Note: the PDK is modified. The flow below ran on ASAP7 with modified .lib files, in which the cells' delays, pin capacitances and power were randomly rescaled. The results are therefore not those of the original ASAP7. The other PDK files (.lef, .gds, wire RC) are unchanged.

[src/rtl/barcode_pkg.sv]
// barcode_pkg: shared state encoding, frame constants and value table for the barcode sequencer
package barcode_pkg;
   typedef enum logic [1:0] {IDLE, LOAD, SEND, GAP} stateT;
   localparam int FRAME_LEN = 10;
   localparam logic [1:0] START = 2'b10;
   localparam logic [1:0] STOP = 2'b01;
   // Bit n set means value n is payable: 2..16 even, then 20, 24, 28
   localparam logic [31:0] VALID_MASK = 32'h1111_5554;
   localparam logic [4:0] P_LO = 5'd10;
   localparam logic [4:0] P_HI = 5'd16;
   localparam logic [4:0] P_OFF = 5'd20;
endpackage

[src/rtl/barcode_check_bit.sv]
// barcode_check_bit: combinational value -> {valid, check bit} lookup
module barcode_check_bit
   import barcode_pkg::*;
(
   input logic [4:0] value,
   output logic valid,
   output logic p
);
   assign valid = VALID_MASK[value];
   assign p = value >= P_LO && value <= P_HI;
endmodule

[src/rtl/barcode_sequencer.sv]
// barcode_sequencer: arbitrates two terminals, validates the value and serialises a 10-bit barcode frame.
// Define FRAME_COUNT_EN to add the frameCount output counting completed frames.
module barcode_sequencer
   import barcode_pkg::*;
#(
   parameter int BIT_CYCLES = 2,
   parameter int GAP_CYCLES = 4
) (
   input logic clk,
   input logic reset,
   input logic reqA,
   input logic [4:0] valueA,
   input logic reqB,
   input logic [4:0] valueB,
   output logic ackA,
   output logic ackB,
   output logic reject,
   output logic busy,
   output logic barValid,
`ifdef FRAME_COUNT_EN
   output logic [7:0] frameCount,
`endif
   output logic barBit
);
   localparam logic [3:0] BIT_LAST = 4'(BIT_CYCLES - 1);
   localparam logic [3:0] GAP_LAST = 4'(GAP_CYCLES - 1);
   localparam logic [3:0] IDX_LAST = 4'(FRAME_LEN - 1);
   stateT state, nextState;
   logic lastB, nextLastB, granteeB, nextGranteeB, pickB;
   logic [4:0] val, nextVal;
   logic [3:0] bitIdx, nextBitIdx, cyc, nextCyc;
   logic valid, p;
   logic [9:0] frame;
   barcode_check_bit checkBit (.value(val), .valid(valid), .p(p));
   assign frame = {START, val, p, STOP};
   always_ff @(posedge clk) begin
      if (reset) begin
         state <= IDLE;
         lastB <= 1'b1;
         granteeB <= 1'b0;
         val <= '0;
         bitIdx <= '0;
         cyc <= '0;
      end else begin
         state <= nextState;
         lastB <= nextLastB;
         granteeB <= nextGranteeB;
         val <= nextVal;
         bitIdx <= nextBitIdx;
         cyc <= nextCyc;
      end
   end
   always_comb begin
      pickB = reqB & (~reqA | ~lastB);
      nextState = state;
      nextLastB = lastB;
      nextGranteeB = granteeB;
      nextVal = val;
      nextBitIdx = bitIdx;
      nextCyc = cyc;
      case (state)
         IDLE: if (reqA | reqB) begin
            nextState = LOAD;
            nextGranteeB = pickB;
            nextLastB = pickB;
            nextVal = pickB ? valueB : valueA;
         end
         LOAD: begin
            nextState = valid ? SEND : IDLE;
            nextBitIdx = '0;
            nextCyc = '0;
         end
         SEND: if (cyc != BIT_LAST) nextCyc = cyc + 4'd1;
         else begin
            nextCyc = '0;
            if (bitIdx == IDX_LAST) nextState = GAP;
            else nextBitIdx = bitIdx + 4'd1;
         end
         GAP: if (cyc != GAP_LAST) nextCyc = cyc + 4'd1;
         else nextState = IDLE;
         default: nextState = IDLE;
      endcase
      ackA = state == LOAD && !granteeB;
      ackB = state == LOAD && granteeB;
      reject = state == LOAD && !valid;
      busy = state != IDLE;
      barValid = state == SEND;
      barBit = state == SEND ? frame[IDX_LAST - bitIdx] : 1'b0;
   end
`ifdef FRAME_COUNT_EN
   always_ff @(posedge clk) begin
      if (reset) frameCount <= '0;
      else if (state == SEND && nextState == GAP) frameCount <= frameCount + 8'd1;
   end
`endif
endmodule
[config.mk]
export PLATFORM = asap7
export DESIGN_NAME = barcode_sequencer
export DESIGN_NICKNAME = d
export VERILOG_FILES = /design/src/rtl/barcode_pkg.sv /design/src/rtl/barcode_check_bit.sv /design/src/rtl/barcode_sequencer.sv
export SDC_FILE = /design/constraint.sdc
export NUM_CORES = 1
export LEC_CHECK = 0
export BUFFER_PORTS_ARGS = -buffer_cell BUFx2_ASAP7_75t_R
export CAP_MARGIN = 20
export CORE_MARGIN = 1.5
export CORE_UTILIZATION = 30
export CORNER = TC
export DETAILED_ROUTE_END_ITERATION = 7
export PLACE_DENSITY_LB_ADDON = 0.12
export SYNTH_ARGS = -nofsm -noshare
export SYNTH_HDL_FRONTEND = slang
export SYNTH_SLANG_ARGS = --single-unit
export TC_NLDM_LIB_FILES = /design/modified/asap7sc7p5t_AO_RVT_TT_nldm_211120.lib /design/modified/asap7sc7p5t_INVBUF_RVT_TT_nldm_220122.lib /design/modified/asap7sc7p5t_OA_RVT_TT_nldm_211120.lib /design/modified/asap7sc7p5t_SIMPLE_RVT_TT_nldm_211120.lib /design/modified/asap7sc7p5t_SEQ_RVT_TT_nldm_220123.lib
[constraint.sdc]
# times in ps, capacitances in fF
create_clock -name clk -period 230 [get_ports clk]
set_input_delay 46 -clock clk [delete_from_list [all_inputs] [get_ports clk]]
set_output_delay 46 -clock clk [all_outputs]
set_load 5 [all_outputs]
[asap7_excerpts/config.mk]
# Some lines of asap7/config.mk
# The design's config.mk overrides what is set with ?=.
export DONT_USE_CELLS          = *x1p*_ASAP7* *xp*_ASAP7*
export DONT_USE_CELLS          += SDF* ICG*
export MIN_ROUTING_LAYER       ?= M2
export MIN_CLK_ROUTING_LAYER   ?= M4
export MAX_ROUTING_LAYER       ?= M7
[asap7_excerpts/tech.lef]
# Some lines of asap7/lef/asap7_tech_1x_201209.lef
LAYER M2
  TYPE ROUTING ;
  DIRECTION HORIZONTAL ;
  WIDTH 0.018 ;
  PITCH 0.045 0.036 ;
END M2
LAYER M3
  TYPE ROUTING ;
  DIRECTION VERTICAL ;
  PITCH 0.036 ;
  WIDTH 0.018 ;
END M3
LAYER M4
  TYPE ROUTING ;
  DIRECTION HORIZONTAL ;
  PITCH 0.048 ;
  WIDTH 0.024 ;
END M4
LAYER M5
  TYPE ROUTING ;
  DIRECTION VERTICAL ;
  PITCH 0.048 ;
  WIDTH 0.024 ;
END M5
LAYER M6
  TYPE ROUTING ;
  DIRECTION HORIZONTAL ;
  PITCH 0.064 ;
  WIDTH 0.032 ;
END M6
LAYER M7
  TYPE ROUTING ;
  DIRECTION VERTICAL ;
  PITCH 0.064 ;
  WIDTH 0.032 ;
  TYPE ROUTING ;
  DIRECTION VERTICAL ;
END M7
# Some lines of asap7/lef/asap7sc7p5t_28_R_1x_220121a.lef
SITE asap7sc7p5t
  CLASS CORE ;
  SIZE 0.054 BY 0.270 ;
END asap7sc7p5t
[asap7_excerpts/setRC.tcl]
# Some lines of asap7/setRC.tcl
# kohm/um and fF/um, for estimates until the routed wires are extracted.
set_layer_rc -layer M2 -resistance 4.62311E-02 -capacitance 1.84542E-01
set_layer_rc -layer M3 -resistance 3.63251E-02 -capacitance 1.53955E-01
set_layer_rc -layer M4 -resistance 2.03083E-02 -capacitance 1.89434E-01
set_layer_rc -layer M5 -resistance 1.93005E-02 -capacitance 1.71593E-01
set_layer_rc -layer M6 -resistance 1.18619E-02 -capacitance 1.76146E-01
set_layer_rc -layer M7 -resistance 1.25311E-02 -capacitance 1.47030E-01
set_wire_rc -signal -resistance 3.23151E-02 -capacitance 1.73323E-01
set_wire_rc -clock -resistance 5.13971E-02 -capacitance 1.44549E-01
[asap7_excerpts/modified/cells.lib]
/* modified .lib: these are not the original PDK's values */
/* An excerpt, not the whole library; the values are the modified ones that the flow read. It holds,
   for a selection of cell families, the type with the most instances after synthesis of run 1. Some
   cells of the worst setup path after synthesis of run 1 are included. Some of that path's arcs
   have their delay table, with only the index points near the path's slews and loads. The other
   tables are samples, cut to their first index points. All files have the units and conditions of
   the first. Other cells, attributes and tables are omitted. */
/* /design/modified/asap7sc7p5t_AO_RVT_TT_nldm_211120.lib (modified) */
library (asap7sc7p5t_AO_RVT_TT_nldm_211120) {
  delay_model : table_lookup;
  capacitive_load_unit (1,ff);
  leakage_power_unit : "1pW";
  time_unit : "1ps";
  voltage_unit : "1V";
  input_threshold_pct_fall : 50;
  input_threshold_pct_rise : 50;
  nom_voltage : 0.7;
  output_threshold_pct_fall : 50;
  output_threshold_pct_rise : 50;
  slew_lower_threshold_pct_fall : 10;
  slew_lower_threshold_pct_rise : 10;
  slew_upper_threshold_pct_fall : 90;
  slew_upper_threshold_pct_rise : 90;
  lu_table_template (delay_template_7x7_x1) {
    variable_1 : input_net_transition;
    variable_2 : total_output_net_capacitance;
  }
  cell (AO21x1_ASAP7_75t_R) {
    area : 0.08748;
    leakage_power () {
      value : 66.7332;
    }
    pin (Y) {
      direction : output;
      function : "(A1 * A2) + (B)";
      max_capacitance : 46.08;
      timing () {
        related_pin : "A1";
        timing_sense : positive_unate;
        timing_type : combinational;
        cell_rise (delay_template_7x7_x1) {
          index_1 ("5, 10, 20");
          index_2 ("0.72, 1.44");
          values ( \
            "15.9871, 19.1249", \
            "17.0494, 20.1857", \
            "19.0007, 22.1403" \
          );
        }
      }
    }
    pin (A1) {
      direction : input;
      capacitance : 0.544905;
    }
    pin (A2) {
      direction : input;
      capacitance : 0.55862;
    }
    pin (B) {
      direction : input;
      capacitance : 0.559322;
    }
  }
}
/* /design/modified/asap7sc7p5t_INVBUF_RVT_TT_nldm_220122.lib (modified) */
library (asap7sc7p5t_INVBUF_RVT_TT_nldm_211120) {
  lu_table_template (delay_template_7x7_x1) {
    variable_1 : input_net_transition;
    variable_2 : total_output_net_capacitance;
  }
  cell (BUFx2_ASAP7_75t_R) {
    area : 0.0729;
    leakage_power () {
      value : 100.955;
    }
    pin (Y) {
      direction : output;
      function : "A";
      max_capacitance : 92.16;
      timing () {
        related_pin : "A";
        timing_sense : positive_unate;
        timing_type : combinational;
        cell_rise (delay_template_7x7_x1) {
          index_1 ("5, 10");
          index_2 ("1.44, 2.88");
          values ( \
            "9.42651, 11.2721", \
            "10.416, 12.2228" \
          );
        }
      }
    }
    pin (A) {
      direction : input;
      capacitance : 0.737305;
    }
  }
  cell (INVx1_ASAP7_75t_R) {
    area : 0.04374;
    leakage_power () {
      value : 23.533;
    }
    pin (Y) {
      direction : output;
      function : "!A";
      max_capacitance : 46.08;
      timing () {
        related_pin : "A";
        timing_sense : negative_unate;
        timing_type : combinational;
        cell_rise (delay_template_7x7_x1) {
          index_1 ("5, 10, 20");
          index_2 ("1.44, 2.88, 5.76");
          values ( \
            "8.6603, 13.7064, 23.7385", \
            "10.222, 15.2354, 25.2894", \
            "13.4364, 18.6248, 28.5626" \
          );
        }
      }
    }
    pin (A) {
      direction : input;
      capacitance : 0.725316;
    }
  }
}
/* /design/modified/asap7sc7p5t_OA_RVT_TT_nldm_211120.lib (modified) */
library (asap7sc7p5t_OA_RVT_TT_nldm_211120) {
  lu_table_template (delay_template_7x7_x1) {
    variable_1 : input_net_transition;
    variable_2 : total_output_net_capacitance;
  }
  power_lut_template (power_template_7x7_x1) {
    variable_1 : input_transition_time;
    variable_2 : total_output_net_capacitance;
  }
  cell (OA211x2_ASAP7_75t_R) {
    area : 0.11664;
    leakage_power () {
      value : 147.355;
    }
    pin (Y) {
      direction : output;
      function : "(A1 * B * C) + (A2 * B * C)";
      max_capacitance : 92.16;
      internal_power () {
        related_pin : "C";
        when : "(!A1 * A2 * B)";
        rise_power (power_template_7x7_x1) {
          index_1 ("5, 10, 20");
          index_2 ("1.44, 2.88, 5.76");
          values ( \
            "0.189749, 0.195982, 0.203945", \
            "0.187762, 0.194135, 0.202645", \
            "0.186346, 0.19223, 0.200229" \
          );
        }
      }
    }
    pin (A1) {
      direction : input;
      capacitance : 0.644281;
    }
    pin (A2) {
      direction : input;
      capacitance : 0.682319;
    }
    pin (B) {
      direction : input;
      capacitance : 0.519832;
    }
    pin (C) {
      direction : input;
      capacitance : 0.533879;
    }
  }
  cell (OA21x2_ASAP7_75t_R) {
    area : 0.10206;
    pin (Y) {
      direction : output;
      function : "(A1 * B) + (A2 * B)";
      max_capacitance : 92.16;
      timing () {
        related_pin : "A1";
        timing_sense : positive_unate;
        timing_type : combinational;
        cell_rise (delay_template_7x7_x1) {
          index_1 ("10, 20");
          index_2 ("2.88, 5.76, 11.52");
          values ( \
            "19.6702, 24.4518, 33.3025", \
            "22.1042, 26.8942, 35.7265" \
          );
        }
      }
    }
    pin (A1) {
      direction : input;
      capacitance : 0.732183;
    }
    pin (A2) {
      direction : input;
      capacitance : 0.772056;
    }
    pin (B) {
      direction : input;
      capacitance : 0.755903;
    }
  }
}
/* /design/modified/asap7sc7p5t_SIMPLE_RVT_TT_nldm_211120.lib (modified) */
library (asap7sc7p5t_SIMPLE_RVT_TT_nldm_211120) {
  lu_table_template (delay_template_7x7_x1) {
    variable_1 : input_net_transition;
    variable_2 : total_output_net_capacitance;
  }
  power_lut_template (power_template_7x7_x1) {
    variable_1 : input_transition_time;
    variable_2 : total_output_net_capacitance;
  }
  cell (AND3x1_ASAP7_75t_R) {
    area : 0.08748;
    leakage_power () {
      value : 79.6004;
    }
    pin (Y) {
      direction : output;
      function : "(A * B * C)";
      max_capacitance : 46.08;
    }
    pin (A) {
      direction : input;
      capacitance : 0.595653;
    }
    pin (B) {
      direction : input;
      capacitance : 0.558545;
    }
    pin (C) {
      direction : input;
      capacitance : 0.557813;
    }
  }
  cell (AND5x1_ASAP7_75t_R) {
    area : 0.11664;
    pin (Y) {
      direction : output;
      function : "(A * B * C * D * E)";
      max_capacitance : 368.64;
      timing () {
        related_pin : "E";
        timing_sense : positive_unate;
        timing_type : combinational;
        cell_rise (delay_template_7x7_x1) {
          index_1 ("20, 40, 80");
          index_2 ("5.76, 11.52, 23.04");
          values ( \
            "50.5667, 69.3946, 105.926", \
            "52.6089, 71.4516, 107.989", \
            "55.8756, 74.7583, 111.335" \
          );
        }
      }
    }
    pin (A) {
      direction : input;
      capacitance : 0.520609;
    }
    pin (B) {
      direction : input;
      capacitance : 0.472339;
    }
    pin (C) {
      direction : input;
      capacitance : 0.471401;
    }
    pin (D) {
      direction : input;
      capacitance : 0.472855;
    }
    pin (E) {
      direction : input;
      capacitance : 0.510074;
    }
  }
  cell (NAND2x1_ASAP7_75t_R) {
    area : 0.08748;
    leakage_power () {
      value : 40.1436;
    }
    pin (Y) {
      direction : output;
      function : "(!A) + (!B)";
      max_capacitance : 46.08;
      timing () {
        related_pin : "A";
        timing_sense : negative_unate;
        timing_type : combinational;
        cell_rise (delay_template_7x7_x1) {
          index_1 ("5, 10");
          index_2 ("0.72, 1.44, 2.88");
          values ( \
            "7.36774, 9.47232, 13.5772", \
            "8.58567, 10.7593, 14.8505" \
          );
        }
      }
      internal_power () {
        related_pin : "B";
        rise_power (power_template_7x7_x1) {
          index_1 ("5, 10");
          index_2 ("0.72, 1.44, 2.88");
          values ( \
            "0.1842, 0.191528, 0.197462", \
            "0.176954, 0.182695, 0.189335" \
          );
        }
      }
    }
    pin (A) {
      direction : input;
      capacitance : 0.92087;
    }
    pin (B) {
      direction : input;
      capacitance : 0.921008;
    }
  }
  cell (NOR2x1_ASAP7_75t_R) {
    area : 0.08748;
    leakage_power () {
      value : 59.0852;
    }
    pin (Y) {
      direction : output;
      function : "(!A * !B)";
      max_capacitance : 46.08;
      timing () {
        related_pin : "A";
        timing_sense : negative_unate;
        timing_type : combinational;
        cell_rise (delay_template_7x7_x1) {
          index_1 ("5, 10");
          index_2 ("0.72, 1.44, 2.88");
          values ( \
            "8.07165, 10.5117, 15.3186", \
            "9.37932, 11.8386, 16.6705" \
          );
        }
      }
    }
    pin (A) {
      direction : input;
      capacitance : 1.28174;
    }
    pin (B) {
      direction : input;
      capacitance : 1.30199;
    }
  }
  cell (OR3x1_ASAP7_75t_R) {
    area : 0.08748;
    leakage_power () {
      value : 43.4661;
    }
    pin (Y) {
      direction : output;
      function : "(A) + (B) + (C)";
      max_capacitance : 46.08;
    }
    pin (A) {
      direction : input;
      capacitance : 0.573764;
    }
    pin (B) {
      direction : input;
      capacitance : 0.53647;
    }
    pin (C) {
      direction : input;
      capacitance : 0.536748;
    }
  }
  cell (OR5x1_ASAP7_75t_R) {
    area : 0.11664;
    pin (Y) {
      direction : output;
      function : "(A) + (B) + (C) + (D) + (E)";
      max_capacitance : 46.08;
      timing () {
        related_pin : "D";
        timing_sense : positive_unate;
        timing_type : combinational;
        cell_rise (delay_template_7x7_x1) {
          index_1 ("10, 20");
          index_2 ("0.72, 1.44");
          values ( \
            "16.9795, 19.7439", \
            "19.92, 22.6566" \
          );
        }
      }
    }
    pin (A) {
      direction : input;
      capacitance : 0.501161;
    }
    pin (B) {
      direction : input;
      capacitance : 0.455577;
    }
    pin (C) {
      direction : input;
      capacitance : 0.453966;
    }
    pin (D) {
      direction : input;
      capacitance : 0.454577;
    }
    pin (E) {
      direction : input;
      capacitance : 0.490766;
    }
  }
  cell (XNOR2x1_ASAP7_75t_R) {
    area : 0.17496;
    leakage_power () {
      value : 111.527;
    }
    pin (Y) {
      direction : output;
      function : "(A * B) + (!A * !B)";
      max_capacitance : 46.08;
      timing () {
        related_pin : "A";
        timing_sense : positive_unate;
        timing_type : combinational;
        when : "B";
        cell_rise (delay_template_7x7_x1) {
          index_1 ("5, 10, 20");
          index_2 ("0.72, 1.44");
          values ( \
            "11.055, 12.3012", \
            "11.8783, 13.0697", \
            "13.6737, 14.8591" \
          );
        }
      }
    }
    pin (A) {
      direction : input;
      capacitance : 1.62593;
    }
    pin (B) {
      direction : input;
      capacitance : 1.62249;
    }
  }
}
/* /design/modified/asap7sc7p5t_SEQ_RVT_TT_nldm_220123.lib (modified) */
library (asap7sc7p5t_SEQ_RVT_TT_nldm_220123) {
  lu_table_template (delay_template_7x7) {
    variable_1 : input_net_transition;
    variable_2 : total_output_net_capacitance;
  }
  power_lut_template (passive_power_template_7x1) {
    variable_1 : input_transition_time;
  }
  cell (DFFHQNx1_ASAP7_75t_R) {
    area : 0.2916;
    leakage_power () {
      value : 107.976;
    }
    pin (QN) {
      direction : output;
      function : "IQN";
      max_capacitance : 46.08;
      timing () {
        related_pin : "CLK";
        timing_sense : non_unate;
        timing_type : rising_edge;
        cell_fall (delay_template_7x7) {
          index_1 ("5, 10");
          index_2 ("1.44, 2.88, 5.76");
          values ( \
            "25.8208, 30.0619, 36.3993", \
            "26.7069, 30.9484, 37.286" \
          );
        }
      }
    }
    pin (CLK) {
      direction : input;
      capacitance : 0.469989;
      internal_power () {
        when : "(!D * !QN)";
        fall_power (passive_power_template_7x1) {
          index_1 ("5, 10");
          values ( \
            "0.545145, 0.541885" \
          );
        }
      }
    }
    pin (D) {
      direction : input;
      capacitance : 0.553234;
    }
    ff (IQN,IQNN) {
      clocked_on : "CLK";
      next_state : "!D";
    }
  }
}
The following results are with the modified .lib, not the original.
; ---- Yosys cells after proc, flatten, opt, wreduce, memory -nomap -nowiden
; Memories as Yosys holds them, arrays and structs flattened. A register that Yosys moved wholly into a read port is not among the register bits.
; Index checks and enable logic that the tools add are counted.
[op_classes]
add_sub_neg = 3
magnitude_cmp = 4
eq_ne = 12
n_mux = 19
n_bitwise = 5
reduce_logical = 14
[ops]
columns = operator, n
row1 = $mux 4, 4
row2 = $mux 5, 3
row3 = $pmux 4 s3, 1
row4 = $mux 2, 5
row5 = $ne 2x2->1 const B, 5
row6 = $add 4x1->4 const B, 2
row7 = $pmux 2 s4, 1
row8 = $pmux 4 s2, 1
row9 = $lt 5x6->1 const B, 1
row10 = $ge 5x4->1 const B, 1
row11 = $le 5x5->1 const B, 1
row12 = $lt 4x5->1 const B, 1
row13 = $bmux 1 s4, 1
row14 = $eq 2x2->1 const B, 2
row15 = $eq 4x4->1 const B, 1
row16 = $logic_and 1x1->1, 4
row17 = $ne 4x1->1 const B, 1
row18 = $ne 4x2->1 const B, 1
row19 = $reduce_and 2->1, 2
row20 = $reduce_and 4->1, 1
row21 = $reduce_bool 2->1, 2
row22 = $sub 4x4->4 const A, 1
row23 = $mux 1, 3
row24 = $reduce_and 3->1, 1
row25 = 8 further kinds, 11
[word_totals]
register_bits = 17
mem_bits_ro = 32
output_inout_bits = 6
mem_count = 1
[mem_list]
columns = memory, words, word_bits, rd, rd_ports_with_merged_regs, wr, line
row1 = (name not given), 32, 1, 1, 1, 0, barcode_check_bit.sv:9  ; assign valid = VALID_MASK[value];

; ---- Logic depth before layout (Yosys ltp)
; Gate-level depths: netlist of run 1.
[logic_depth]
word_depth = 6
mapped_depth = 6
ltp_nobuf = 5

; ---- By module
; Synthesis of run 1 repeated with hierarchy kept, for this count alone.
[hier_totals]
hier_cells = 142
area_unflattened_um2 = 16.096
[by_module_without_submodules]
columns = mod, instances, cells_each, area_each_um2, seq_area_each_um2
row1 = barcode_sequencer, 1, 133, 15.353, 4.957
row2 = barcode_check_bit, 1, 9, 0.744, 0.000

; ---- Worst setup path after synthesis of run 1
; OpenSTA, ideal clock, no wires.
[synth_timing]
path_type = register to output
from = reg val[4]
to = out barBit
arrival_time_ps = 151.4
required_time_ps = 184.0
path_slack_ps = 32.6
path_stages_with_launch = 6
cell_sequence = DFFHQNx1 > INVx1 > AND5x1 > OR5x1 > AND5x1 > OA21x2
[synth_via]
elab_chain_cells = 5
[synth_lines]
columns = element, line
row1 = "start, declared", barcode_sequencer.sv:30  ; logic [4:0] val, nextVal;
row2 = "start signal, assigned", barcode_sequencer.sv:48  ; val <= nextVal;
row3 = $ge 5x4->1 or $le 5x5->1 (tied branches), barcode_check_bit.sv:10  ; assign p = value >= P_LO && value <= P_HI;
row4 = $logic_and 1x1->1, barcode_check_bit.sv:10
row5 = $bmux 1 s4 (*), barcode_sequencer.sv:88  ; barBit = state == SEND ? frame[IDX_LAST - bitIdx] : 1'b0;
row6 = $mux 1 (implied by the code) (*), barcode_sequencer.sv:88
row7 = $mux 1 (*), barcode_sequencer.sv:88
row8 = "end, declared", barcode_sequencer.sv:23  ; output logic barBit
; Mark *: on every way between the ends. The rest lies on a longest branch, timed or not. The select of a mux whose other input is x is not followed.

; ---- Worst setup path after layout of run 1
; Same ends and word-level chain as after synthesis.

; ---- Use of the excerpt's cells after synthesis of run 1
[synth_cell_usage]
columns = cell_type, n, area_um2
row1 = DFFHQNx1, 18, 5.249
row2 = OA211x2, 14, 1.633
row3 = INVx1, 14, 0.612
row4 = NAND2x1, 13, 1.137
row5 = AO21x1, 10, 0.875
row6 = OR3x1, 9, 0.787
row7 = OA21x2, 6, 0.612
row8 = AND3x1, 6, 0.525
row9 = NOR2x1, 5, 0.437
row10 = BUFx2, 3, 0.219
row11 = AND5x1, 2, 0.233
row12 = OR5x1, 2, 0.233
row13 = XNOR2x1, 1, 0.175
row14 = other types (20), 41, 4.680
row15 = all cells, 144, 17.409

; ---- Slew, load and delay along the worst setup path after synthesis of run 1
; OpenSTA, ideal clock, no wires.
[synth_launch]
path_type = register to output
launch_clk_at_ps = 0.0
[synth_path_arcs]
columns = cell_type, arc, edge_in_out, input_transition_ps, load_cap_fF, cell_delay_ps, out_arrival_ps
row1 = DFFHQNx1, CLK -> QN, rise -> fall, 0.0, 3.47, 30.5, 30.5
row2 = INVx1, A -> Y, fall -> rise, 19.7, 2.14, 15.9, 46.3
row3 = AND5x1, E -> Y, rise -> rise, 20.4, 0.44, 33.2, 79.6
row4 = OR5x1, D -> Y, rise -> rise, 11.6, 0.47, 16.5, 96.1
row5 = AND5x1, C -> Y, rise -> rise, 7.8, 0.72, 31.3, 127.3
row6 = OA21x2, A1 -> Y, rise -> rise, 13.4, 5.00, 24.0, 151.3
[synth_path_end]
arrival_time_ps = 151.3
required_time_ps = 184.0
path_slack_ps = 32.7

The following results are with the modified .lib, not the original.
==> PnR_summary.wiki, run 1 <==
{| class="wikitable"
! Metric !! Value
|-
| TritonCTS clock tree || done
|-
| Max Freq || 4450 MHz
|-
| Most frequently used cell type in the post-synthesis netlist || DFFHQNx1
|-
| Global-route wire length before repair || 620 um
|-
| Startpoint of the worst setup timing path || val[4]
|-
| Master cell of the clock root buffer || BUFx2
|-
| M2 track demand over resource in global routing || 9.05%
|-
| Capture point of the worst path || barBit
|-
| Number of core rows || 27
|-
| CTS buffer count || 3
|-
| Via density per instance || 6.25
|-
| Share of post-route cells with drive strength above 1 || 37.4%
|-
| Critical R2R Launch || state[1]
|-
| Cell types with the largest area share after synthesis || DFFHQNx1, OA211x2, NAND2x1, AO21x1, OR3x1
|-
| Worst reg2reg path depth || 5
|-
| Via total after detailed routing || 1357
|-
| Via count of the first global-routing pass || 1374
|-
| Top cell by count, worst path || AND5x1
|-
| Total routed wirelength || 373 um
|-
| Number of H-tree levels || 1
|-
| Synthesis-to-layout area growth || 16.7%
|-
| Clock input transition at the sequential cells of the worst setup and hold paths || 18 ps
|-
| Setup Viol. Count Final || 0
|-
| Top post-synthesis cells by count || DFFHQNx1, INVx1, OA211x2
|-
| CTS sink count || 18
|-
| Post-synthesis cell area || 17.4 sq um
|-
| Later-pin clock latency in the skew report || 25 ps
|-
| Post-synthesis cell type count || 33
|-
| Setup tns final || 0 ps
|-
| Post-synthesis sequential element count || 18
|-
| Detailed-placement wirelength estimate || 287 um
|-
| Category of the worst setup path capture point || primary output
|-
| Placed cells || 213
|-
| Largest fanout on the critical path || 3
|-
| Least-Margin Pin Slew || 68.9 ps
|-
| Final Non-Filler Cells || 217
|-
| GR Util M3 || 7.91%
|-
| Peak supply drop || 2530 uV
|-
| Ys async rst share || 0%
|-
| Reg-to-reg endpoint || checkBit.valid
|-
| Total number of nets in the final design || 179
|-
| Hold_buf cts || 0
|-
| Layer with the highest usage || M2
|-
| Share of the synthesized area in the top cell type || 30.2%
|-
| Kind of cell adding the most delay to the critical path || simple AND/OR/NAND/NOR gates
|-
| Critical path cell sequence || INVx2 > AND5x1 > OR5x1 > AND5x1 > OA21x2 > BUFx3
|-
| Worst min path class || input port to register
|-
| Crit-path max cell delay || 33 ps
|-
| Total power draw || 269 uW
|-
| Setup crit start kind || register
|-
| Period utilization || 97.6%
|-
| Initial core utilization || 31.6%
|-
| Power Dens Cells || 13200 nW/um^2
|-
| Run status || finished, final reports clean
|-
| Pin count of the biggest net entering global routing || 13
|-
| Final antenna diode count || 0
|-
| Setup repair after global routing missed its margin || false
|-
| Global route overflow || 0
|-
| Count of TritonRoute iterations in the first routing pass || 4
|-
| Max-cap check violation count || 0
|-
| CP required || 184 ps
|-
| Worst-case register-to-register setup slack || 54 ps
|-
| Net count of the mapped netlist || 158
|-
| Remaining number of nets flagged by the antenna check after routing || 0
|-
| Standard cell with the maximum stage delay on the critical path || AND5x1
|-
| Number of max-slew violations in the final report || 0
|-
| Worst setup margin || 5.51 ps
|-
| Final Hold Fails || 0
|-
| Max Root-Sink Buffers || 2
|-
| Routed WL per cell || 1.72 um
|-
| WP buf/inv || 2
|-
| Placer's final routability congestion estimate || 0.542
|-
| Worst setup path category || register to primary output
|-
| Floorplan core area || 55.1 sq um
|-
| Clk_skew || 2.02 ps
|-
| Relative slew margins || 78.5%
|-
| Reported leakage power || 10.5 nW
|-
| Dpl ws || 20.2 ps
|-
| Instance count on the critical path || 6
|-
| Synth warn || 1
|-
| Sequential element share of the synthesized area || 30.2%
|-
| Post-synthesis average cell area || 0.121 sq um
|-
| Syn Inst Count || 144
|-
| Count of buffers from port buffering || 19
|-
| Die X-Extent || 10.6 um
|-
| M4 Resource Use GR || 2.34%
|-
| Worst EP arrival || 178 ps
|-
| Total routing usage reported by global routing || 4.14%
|-
| DRC violation total after the first TritonRoute iteration || 28
|-
| Top-level I/O count || 20
|-
| Fill cell count || 284
|-
| Die footprint || 113 sq um
|-
| Number of remaining DRC errors || 0
|-
| Post-synth top flop || DFFHQNx1
|-
| Vertical die dimension || 10.6 um
|-
| Shortest clock period the worst path allows after layout || 224 ps
|-
| Cell type with the largest total area after synthesis || DFFHQNx1
|}
==> routing by layer <==
| layer | share of wire [%] | vias up | wire length, um |
|---|---|---|---|
| M5 | 0.54 | 0 | 2 |
| M7 | 0 | - | 0 |
| M6 | 0 | 0 | 0 |
| M3 | 47 | 50 | 174 |
| M2 | 42 | 742 | 157 |
| M1 | - | 562 | - |
| M4 | 10 | 3 | 39 |
==> worst reg2reg max path, delay by kind of cell, from the launching register on <==
kind	cells	stage delay, ps
compound gates	4	97
flops	1	44
simple gates	1	29
==> registers in the layout, indices dropped and copies added (netlist names) <==
| name | count |
|---|---|
| val | 5 |
| bitIdx | 4 |
| cyc | 4 |
| state | 2 |
| checkBit.valid | 1 |
| granteeB | 1 |
| lastB | 1 |
==> stage by stage <==
stage	hold WS (ps)	utilization [%]	area, sq um
2_1_floorplan	42.2	-	17.4
3_3_place_gp	43.9	36.2	20.0
3_5_place_dp	43.4	36.2	20.0
4_1_cts	39.1	36.8	20.3
5_1_grt	39.6	36.9	20.3
6_report	38.7	36.9	20.3
==> logic make-up after synthesis <==
kind of cell              synth area share [%]
xor gates and xnor gates                  1.93
DFF                                       30.2
buffers and inverters                     7.96
and+or+nand+nor                           28.7
AOI/OAI and AO/OA                         31.2
==> layout make-up <==
cell class                      count  area, sq um  area share (%)
Clock buffer                        3        0.219            1.08
Inverter                           17        0.831            4.09
Multi-Input combinational cell    103         10.8            53.1
Sequential cell                    18         5.25            25.8
Tap cell                           54         1.57            7.75
Timing Repair Buffer               22         1.66            8.18
==> where the power goes <==
group	internal [mW]	switching, mW	total [mW]	leakage (nW)
clock network	0.0155	0.0300	0.0455	0.151
logic	0.0492	0.0549	0.104	8.50
registers	0.103	0.0158	0.119	1.89
==> worst min path at each step <==
stage | startpoint | endpoint | slack, ps | cells past startpoint
after global placement | granteeB | granteeB | 44 | 2
final | reset | bitIdx[2] | 39 | 2
after global routing | reset | bitIdx[2] | 40 | 2
after detailed placement | granteeB | granteeB | 43 | 2
after floorplan | granteeB | granteeB | 42 | 2
after CTS | reset | bitIdx[2] | 39 | 2
==> timing repair <==
item	CTS	global route
hold endpoints to repair	0	0
resized for setup	1	1
setup buffers	1	0
endpoints found under the setup margin	1	1
==> layout by cell type (no fill, tap or decap), drive strengths merged, types with 4 or more instances in the layout <==
cell / n
NOR2: 5
OR3: 10
OR4: 5
OA21: 6
DFFHQN: 18
AO21: 12
NAND2: 15
OA211: 14
BUF: 25
AND2: 4
OAI21: 5
INV: 17
AND3: 6
Power figures use the tool's default switching activity.
==> run 2, diff against run 1 <==
- CTS_BUF_LIST: unset -> BUFx4_ASAP7_75t_R BUFx8_ASAP7_75t_R
The following results are with the modified .lib, not the original.
==> run 2 against run 1 <==
Sequential power barely moved. Total power rose by 4.6%. Via count fell by 0.15%. Die area did not move. Non-clock buffer count did not move. Flip-flop and latch count did not move. Highest routed layer unchanged.
==> PnR_summary.wiki, run 2 (synthesis results as in run 1) <==
{| class="wikitable"
! Metric !! Value
|-
| Worst EP arrival || 179 ps
|-
| Period utilization || 97.8%
|-
| Worst reg2reg path depth || 5
|-
| M3 Routed Length || 174 um
|-
| Share of post-route cells with drive strength above 1 || 37.4%
|-
| Placer's final routability congestion estimate || 0.542
|-
| Top reg by flops || val
|-
| Die X-Extent || 10.6 um
|-
| Relative slew margins || 78.5%
|-
| Worst-case register-to-register setup slack || 55 ps
|-
| Pin count of the biggest net entering global routing || 13
|-
| Detailed-placement wirelength estimate || 287 um
|-
| Number of H-tree levels || 1
|-
| Hold Path Stages || 2
|-
| Clk_skew || 1.58 ps
|-
| Die footprint || 113 sq um
|-
| Setup repair after global routing missed its margin || false
|-
| Startpoint of the tightest hold check path || reset
|-
| Reg-to-reg endpoint || checkBit.valid
|-
| Worst setup path category || register to primary output
|-
| Count of buffers from port buffering || 19
|-
| Later-pin clock latency in the skew report || 28 ps
|-
| Total routed wirelength || 373 um
|-
| Routed WL per cell || 1.72 um
|-
| Smallest hold slack || 36.8 ps
|-
| Least-Margin Pin Slew || 68.8 ps
|-
| Routed M4 length || 37 um
|-
| Peak supply drop || 2910 uV
|-
| Via density per instance || 6.24
|-
| Initial core utilization || 31.6%
|-
| DRC violation total after the first TritonRoute iteration || 32
|-
| Run status || finished, final reports clean
|-
| Final Non-Filler Cells || 217
|-
| Vertical die dimension || 10.6 um
|-
| Remaining number of nets flagged by the antenna check after routing || 0
|-
| Placed cells || 213
|-
| Category of the worst setup path capture point || primary output
|-
| Setup crit start kind || register
|-
| Max reg flops || 5
|-
| Via count of the first global-routing pass || 1374
|-
| CTS sink count || 18
|-
| Fill cell count || 286
|-
| Via total after detailed routing || 1355
|-
| Global-route wire length before repair || 620 um
|-
| Count of TritonRoute iterations in the first routing pass || 4
|-
| Master cell of the clock root buffer || BUFx4
|-
| Largest regs || val (5), bitIdx (4), cyc (4)
|-
| TritonCTS clock tree || done
|-
| Worst min path class || input port to register
|-
| Floorplan core area || 55.1 sq um
|-
| Number of remaining DRC errors || 0
|-
| CP required || 184 ps
|-
| Commonest cells after routing, fill and taps aside || DFFHQNx1, BUFx2, OA211x2, INVx1, NAND2x1
|-
| Total number of nets in the final design || 179
|-
| Max Root-Sink Buffers || 2
|-
| Setup Viol. Count Final || 0
|-
| Clock input transition at the sequential cells of the worst setup and hold paths || 12 ps
|-
| Reported leakage power || 10.6 nW
|-
| Total routed wire length on the M2 layer || 160 um
|-
| Global route overflow || 0
|-
| CTS buffer count || 3
|-
| Max Freq || 4440 MHz
|-
| Shortest clock period the worst path allows after layout || 225 ps
|-
| Max-cap check violation count || 0
|-
| Total routing usage reported by global routing || 4.14%
|-
| Top-level I/O count || 20
|-
| Number of max-slew violations in the final report || 0
|-
| Largest fanout on the critical path || 3
|-
| Final Hold Fails || 0
|-
| Worst hold path endpoint || bitIdx[2]
|-
| Final antenna diode count || 0
|-
| Setup tns final || 0 ps
|-
| Critical R2R Launch || state[1]
|-
| Number of core rows || 27
|-
| Synthesis-to-layout area growth || 17.2%
|-
| Power Dens Cells || 13800 nW/um^2
|}
[run 2: cell count changes in the layout (fill, tap and decap cells not counted)]
cell and change:
BUFx4 +3, BUFx2 -3
[run 2: report_power, final]
| part | internal, mW | switching, mW | leakage [nW] |
|---|---|---|---|
| Clock | 0.0268 | 0.0302 | 0.265 |
| Sequential | 0.104 | 0.0159 | 1.89 |
| Combinational | 0.0492 | 0.0549 | 8.50 |
[run 2: repair_timing]
action | in CTS | in global routing
pin swaps | 0 | 1
resized for setup | 1 | 1
setup buffers | 1 | 0
endpoints found under the setup margin | 1 | 1
hold buffers | 0 | 0
[run 2: area by class of cell]
cell class              instances  area [sq um]  share of cell area [%]
multi-input cells             103          10.8                    52.8
flip-flops and latches         18          5.25                    25.7
repair buffers                 22          1.66                    8.15
well taps                      54          1.57                    7.72
inverters                      17         0.831                    4.07
clock buffers                   3         0.306                    1.50
[run 2: layer usage]
metal | global-route usage (%) | part of all wire, %
M2 | 9.05 | 43
M3 | 7.91 | 47
M4 | 2.34 | 9.9
M5 | 0.783 | 0.54
M6 | 0 | 0
M7 | 0 | 0
[run 2: worst max-delay path by stage]
| stage | start | endpoint | slack [ps] | cells after the start |
|---|---|---|---|---|
| finish | val[4] | barBit | 5 | 6 |
| global route | val[4] | barBit | 0.2 | 6 |
| CTS | val[4] | barBit | 1 | 6 |
| detailed placement | val[4] | barBit | 20 | 6 |
| global placement | val[4] | barBit | 22 | 6 |
| floorplan | val[4] | barBit | 33 | 5 |
[run 2: worst max-delay path: stages (launching register included)]
cell	delay [ps]
DFFHQNx1	30
INVx2	11
AND5x1	33
OR5x1	15
AND5x1	32
OA21x2	17
BUFx3	12
[run 2: per-stage QoR]
step | utilization (%) | setup WS, ps | instance area, sq um | total power [mW]
2_1_floorplan | - | 32.7 | 17.4 | 0.207
3_3_place_gp | 36.2 | 22.1 | 20.0 | 0.224
3_5_place_dp | 36.2 | 20.2 | 20.0 | 0.224
4_1_cts | 37.0 | 1.24 | 20.4 | 0.282
5_1_grt | 37.0 | 0.216 | 20.4 | 0.291
6_report | 37.0 | 4.99 | 20.4 | 0.281
==> run 3, diff against run 2 <==
- CELL_PAD_IN_SITES_DETAIL_PLACEMENT: unset -> 1
- CELL_PAD_IN_SITES_GLOBAL_PLACEMENT: unset -> 1
The following results are with the modified .lib, not the original.
==> run 3 against run 2 <==
Total power up 4.0%. Largest cell class unchanged. Critical endpoint unchanged. Core utilization up 0.37 points. Combinational power about the same. Register-to-register slack about the same. Die area unchanged.
==> PnR_summary.wiki, run 3 (synthesis results as in run 1) <==
{| class="wikitable"
! Metric !! Value
|-
| Crit-path max cell delay || 33 ps
|-
| Kind of cell adding the most delay to the critical path || simple AND/OR/NAND/NOR gates
|-
| Reg-to-reg endpoint || checkBit.valid
|-
| Peak supply drop || 2710 uV
|-
| Setup tns final || 0 ps
|-
| Max reg flops || 5
|-
| Relative slew margins || 77.7%
|-
| Max-cap check violation count || 0
|-
| Worst setup path category || register to primary output
|-
| Via count of the first global-routing pass || 1387
|-
| Shortest clock period the worst path allows after layout || 225 ps
|-
| Clk_skew || 1.28 ps
|-
| Power Dens Cells || 14200 nW/um^2
|-
| Worst min path class || input port to register
|-
| Top cell by count, worst path || AND5x1
|-
| Die X-Extent || 10.6 um
|-
| Largest regs || val (5), bitIdx (4), cyc (4)
|-
| Hold_buf cts || 0
|-
| Worst hold path endpoint || bitIdx[3]
|-
| Detailed-placement wirelength estimate || 304 um
|-
| Top reg by flops || val
|-
| Fill cell count || 345
|-
| Largest fanout on the critical path || 3
|-
| Number of max-slew violations in the final report || 0
|-
| Final Hold Fails || 0
|-
| Category of the worst setup path capture point || primary output
|-
| Worst-case register-to-register setup slack || 55 ps
|-
| M2 track demand over resource in global routing || 9.59%
|-
| Floorplan core area || 55.1 sq um
|-
| Final antenna diode count || 0
|-
| Max Root-Sink Buffers || 2
|-
| Worst reg2reg path depth || 5
|-
| Area of combinational cells with multiple inputs || 10.8 sq um
|-
| GR Util M3 || 8.46%
|-
| Vertical die dimension || 10.6 um
|-
| Period utilization || 97.8%
|-
| Hold Path Stages || 2
|-
| Register Area || 5.26 sq um
|-
| Synthesis-to-layout area growth || 18.3%
|-
| CTS buffer count || 3
|-
| Pin count of the biggest net entering global routing || 13
|-
| Routed WL per cell || 1.82 um
|-
| Startpoint of the tightest hold check path || reset
|-
| Commonest cells after routing, fill and taps aside || BUFx2, DFFHQNx1, OA211x2, INVx1, NAND2x1
|-
| Later-pin clock latency in the skew report || 28 ps
|-
| Initial core utilization || 31.6%
|-
| Global route overflow || 0
|-
| Max Freq || 4450 MHz
|-
| Via total after detailed routing || 1369
|-
| TritonCTS clock tree || done
|-
| Standard cell with the maximum stage delay on the critical path || AND5x1
|-
| Placer's final routability congestion estimate || 0.518
|-
| Critical R2R Launch || state[1]
|-
| Number of core rows || 27
|-
| Layer with the highest usage || M2
|-
| Least-Margin Pin Slew || 71.2 ps
|-
| Reported leakage power || 10.9 nW
|-
| DRC violation total after the first TritonRoute iteration || 44
|-
| Via density per instance || 6.25
|-
| Global-route wire length before repair || 639 um
|-
| Top-level I/O count || 20
|-
| Die footprint || 113 sq um
|-
| Clock input transition at the sequential cells of the worst setup and hold paths || 12 ps
|-
| WP buf/inv || 2
|-
| Worst EP arrival || 179 ps
|-
| Count of buffers from port buffering || 19
|-
| Total routing usage reported by global routing || 4.41%
|-
| Setup crit start kind || register
|-
| Setup Viol. Count Final || 0
|-
| Number of remaining DRC errors || 0
|-
| M4 Resource Use GR || 1.55%
|-
| Setup repair after global routing missed its margin || false
|-
| Run status || finished, final reports clean
|-
| Total number of nets in the final design || 180
|-
| Number of H-tree levels || 1
|-
| Master cell of the clock root buffer || BUFx4
|-
| CTS sink count || 18
|-
| Critical path cell sequence || INVx2 > AND5x1 > OR5x1 > AND5x1 > OA21x2 > BUFx3
|-
| CP required || 184 ps
|-
| Remaining number of nets flagged by the antenna check after routing || 0
|-
| Share of post-route cells with drive strength above 1 || 38.8%
|-
| Count of TritonRoute iterations in the first routing pass || 3
|-
| Total routed wirelength || 398 um
|-
| Worst setup margin || 5.09 ps
|-
| Dpl ws || 19.9 ps
|-
| Most common cell after layout, fill and taps aside || BUFx2
|}
run 3: stage by stage:
| stage | area [sq um] | hold slack [ps] | total power [mW] | cells | utilization (%) |
|---|---|---|---|---|---|
| 6_report | 20.6 | 36.8 | 0.292 | 219 | 37.4 |
| 4_1_cts | 20.5 | 36.8 | 0.293 | 218 | 37.2 |
| 2_1_floorplan | 17.4 | 42.2 | 0.207 | 144 | - |
| 5_1_grt | 20.6 | 37.3 | 0.303 | 219 | 37.4 |
| 3_3_place_gp | 20.0 | 43.4 | 0.224 | 213 | 36.2 |
| 3_5_place_dp | 20.0 | 43.7 | 0.225 | 213 | 36.2 |
run 3: worst reg2reg max path, stage by stage, from the launching register on:
cell and delay, ps:
DFFHQNx1 44, AND2x2 30, OAI21x1 29, AO21x1 32, AOI211x1 13, AO21x2 21
run 3: worst max-delay path by stage:
stage            from     end  slack (ps)  cells past startpoint
5_1_grt        val[4]  barBit         0.6                      6
3_3_place_gp   val[4]  barBit          22                      6
4_1_cts        val[4]  barBit           1                      6
6_report       val[4]  barBit           5                      6
2_1_floorplan  val[4]  barBit          33                      5
3_5_place_dp   val[4]  barBit          20                      6
run 3: repair_timing:
action / in CTS / in global routing
pin swaps: 0 / 1
setup buffers: 1 / 1
resized for setup: 1 / 2
setup endpoints to repair: 1 / 1
run 3: area by class of cell:
| cell class | count | area share, % |
|---|---|---|
| inverter | 17 | 4.03 |
| timing repair buffer | 23 | 8.49 |
| tap | 54 | 7.64 |
| sequential | 18 | 25.5 |
| multi-input combinational | 103 | 52.3 |
| clock buffer | 4 | 1.98 |
run 3: power by group:
group          internal (mW)  switching [mW]  total, mW
clock network         0.0353          0.0305     0.0658
registers              0.104          0.0164      0.121
logic                 0.0504          0.0556      0.106
run 3: per-layer routing:
layer / wire length (um) / up-vias
M1: - / 565
M7: 0 / -
M6: 0 / 0
M4: 23 / 17
M5: 20 / 0
M3: 182 / 45
M2: 171 / 742
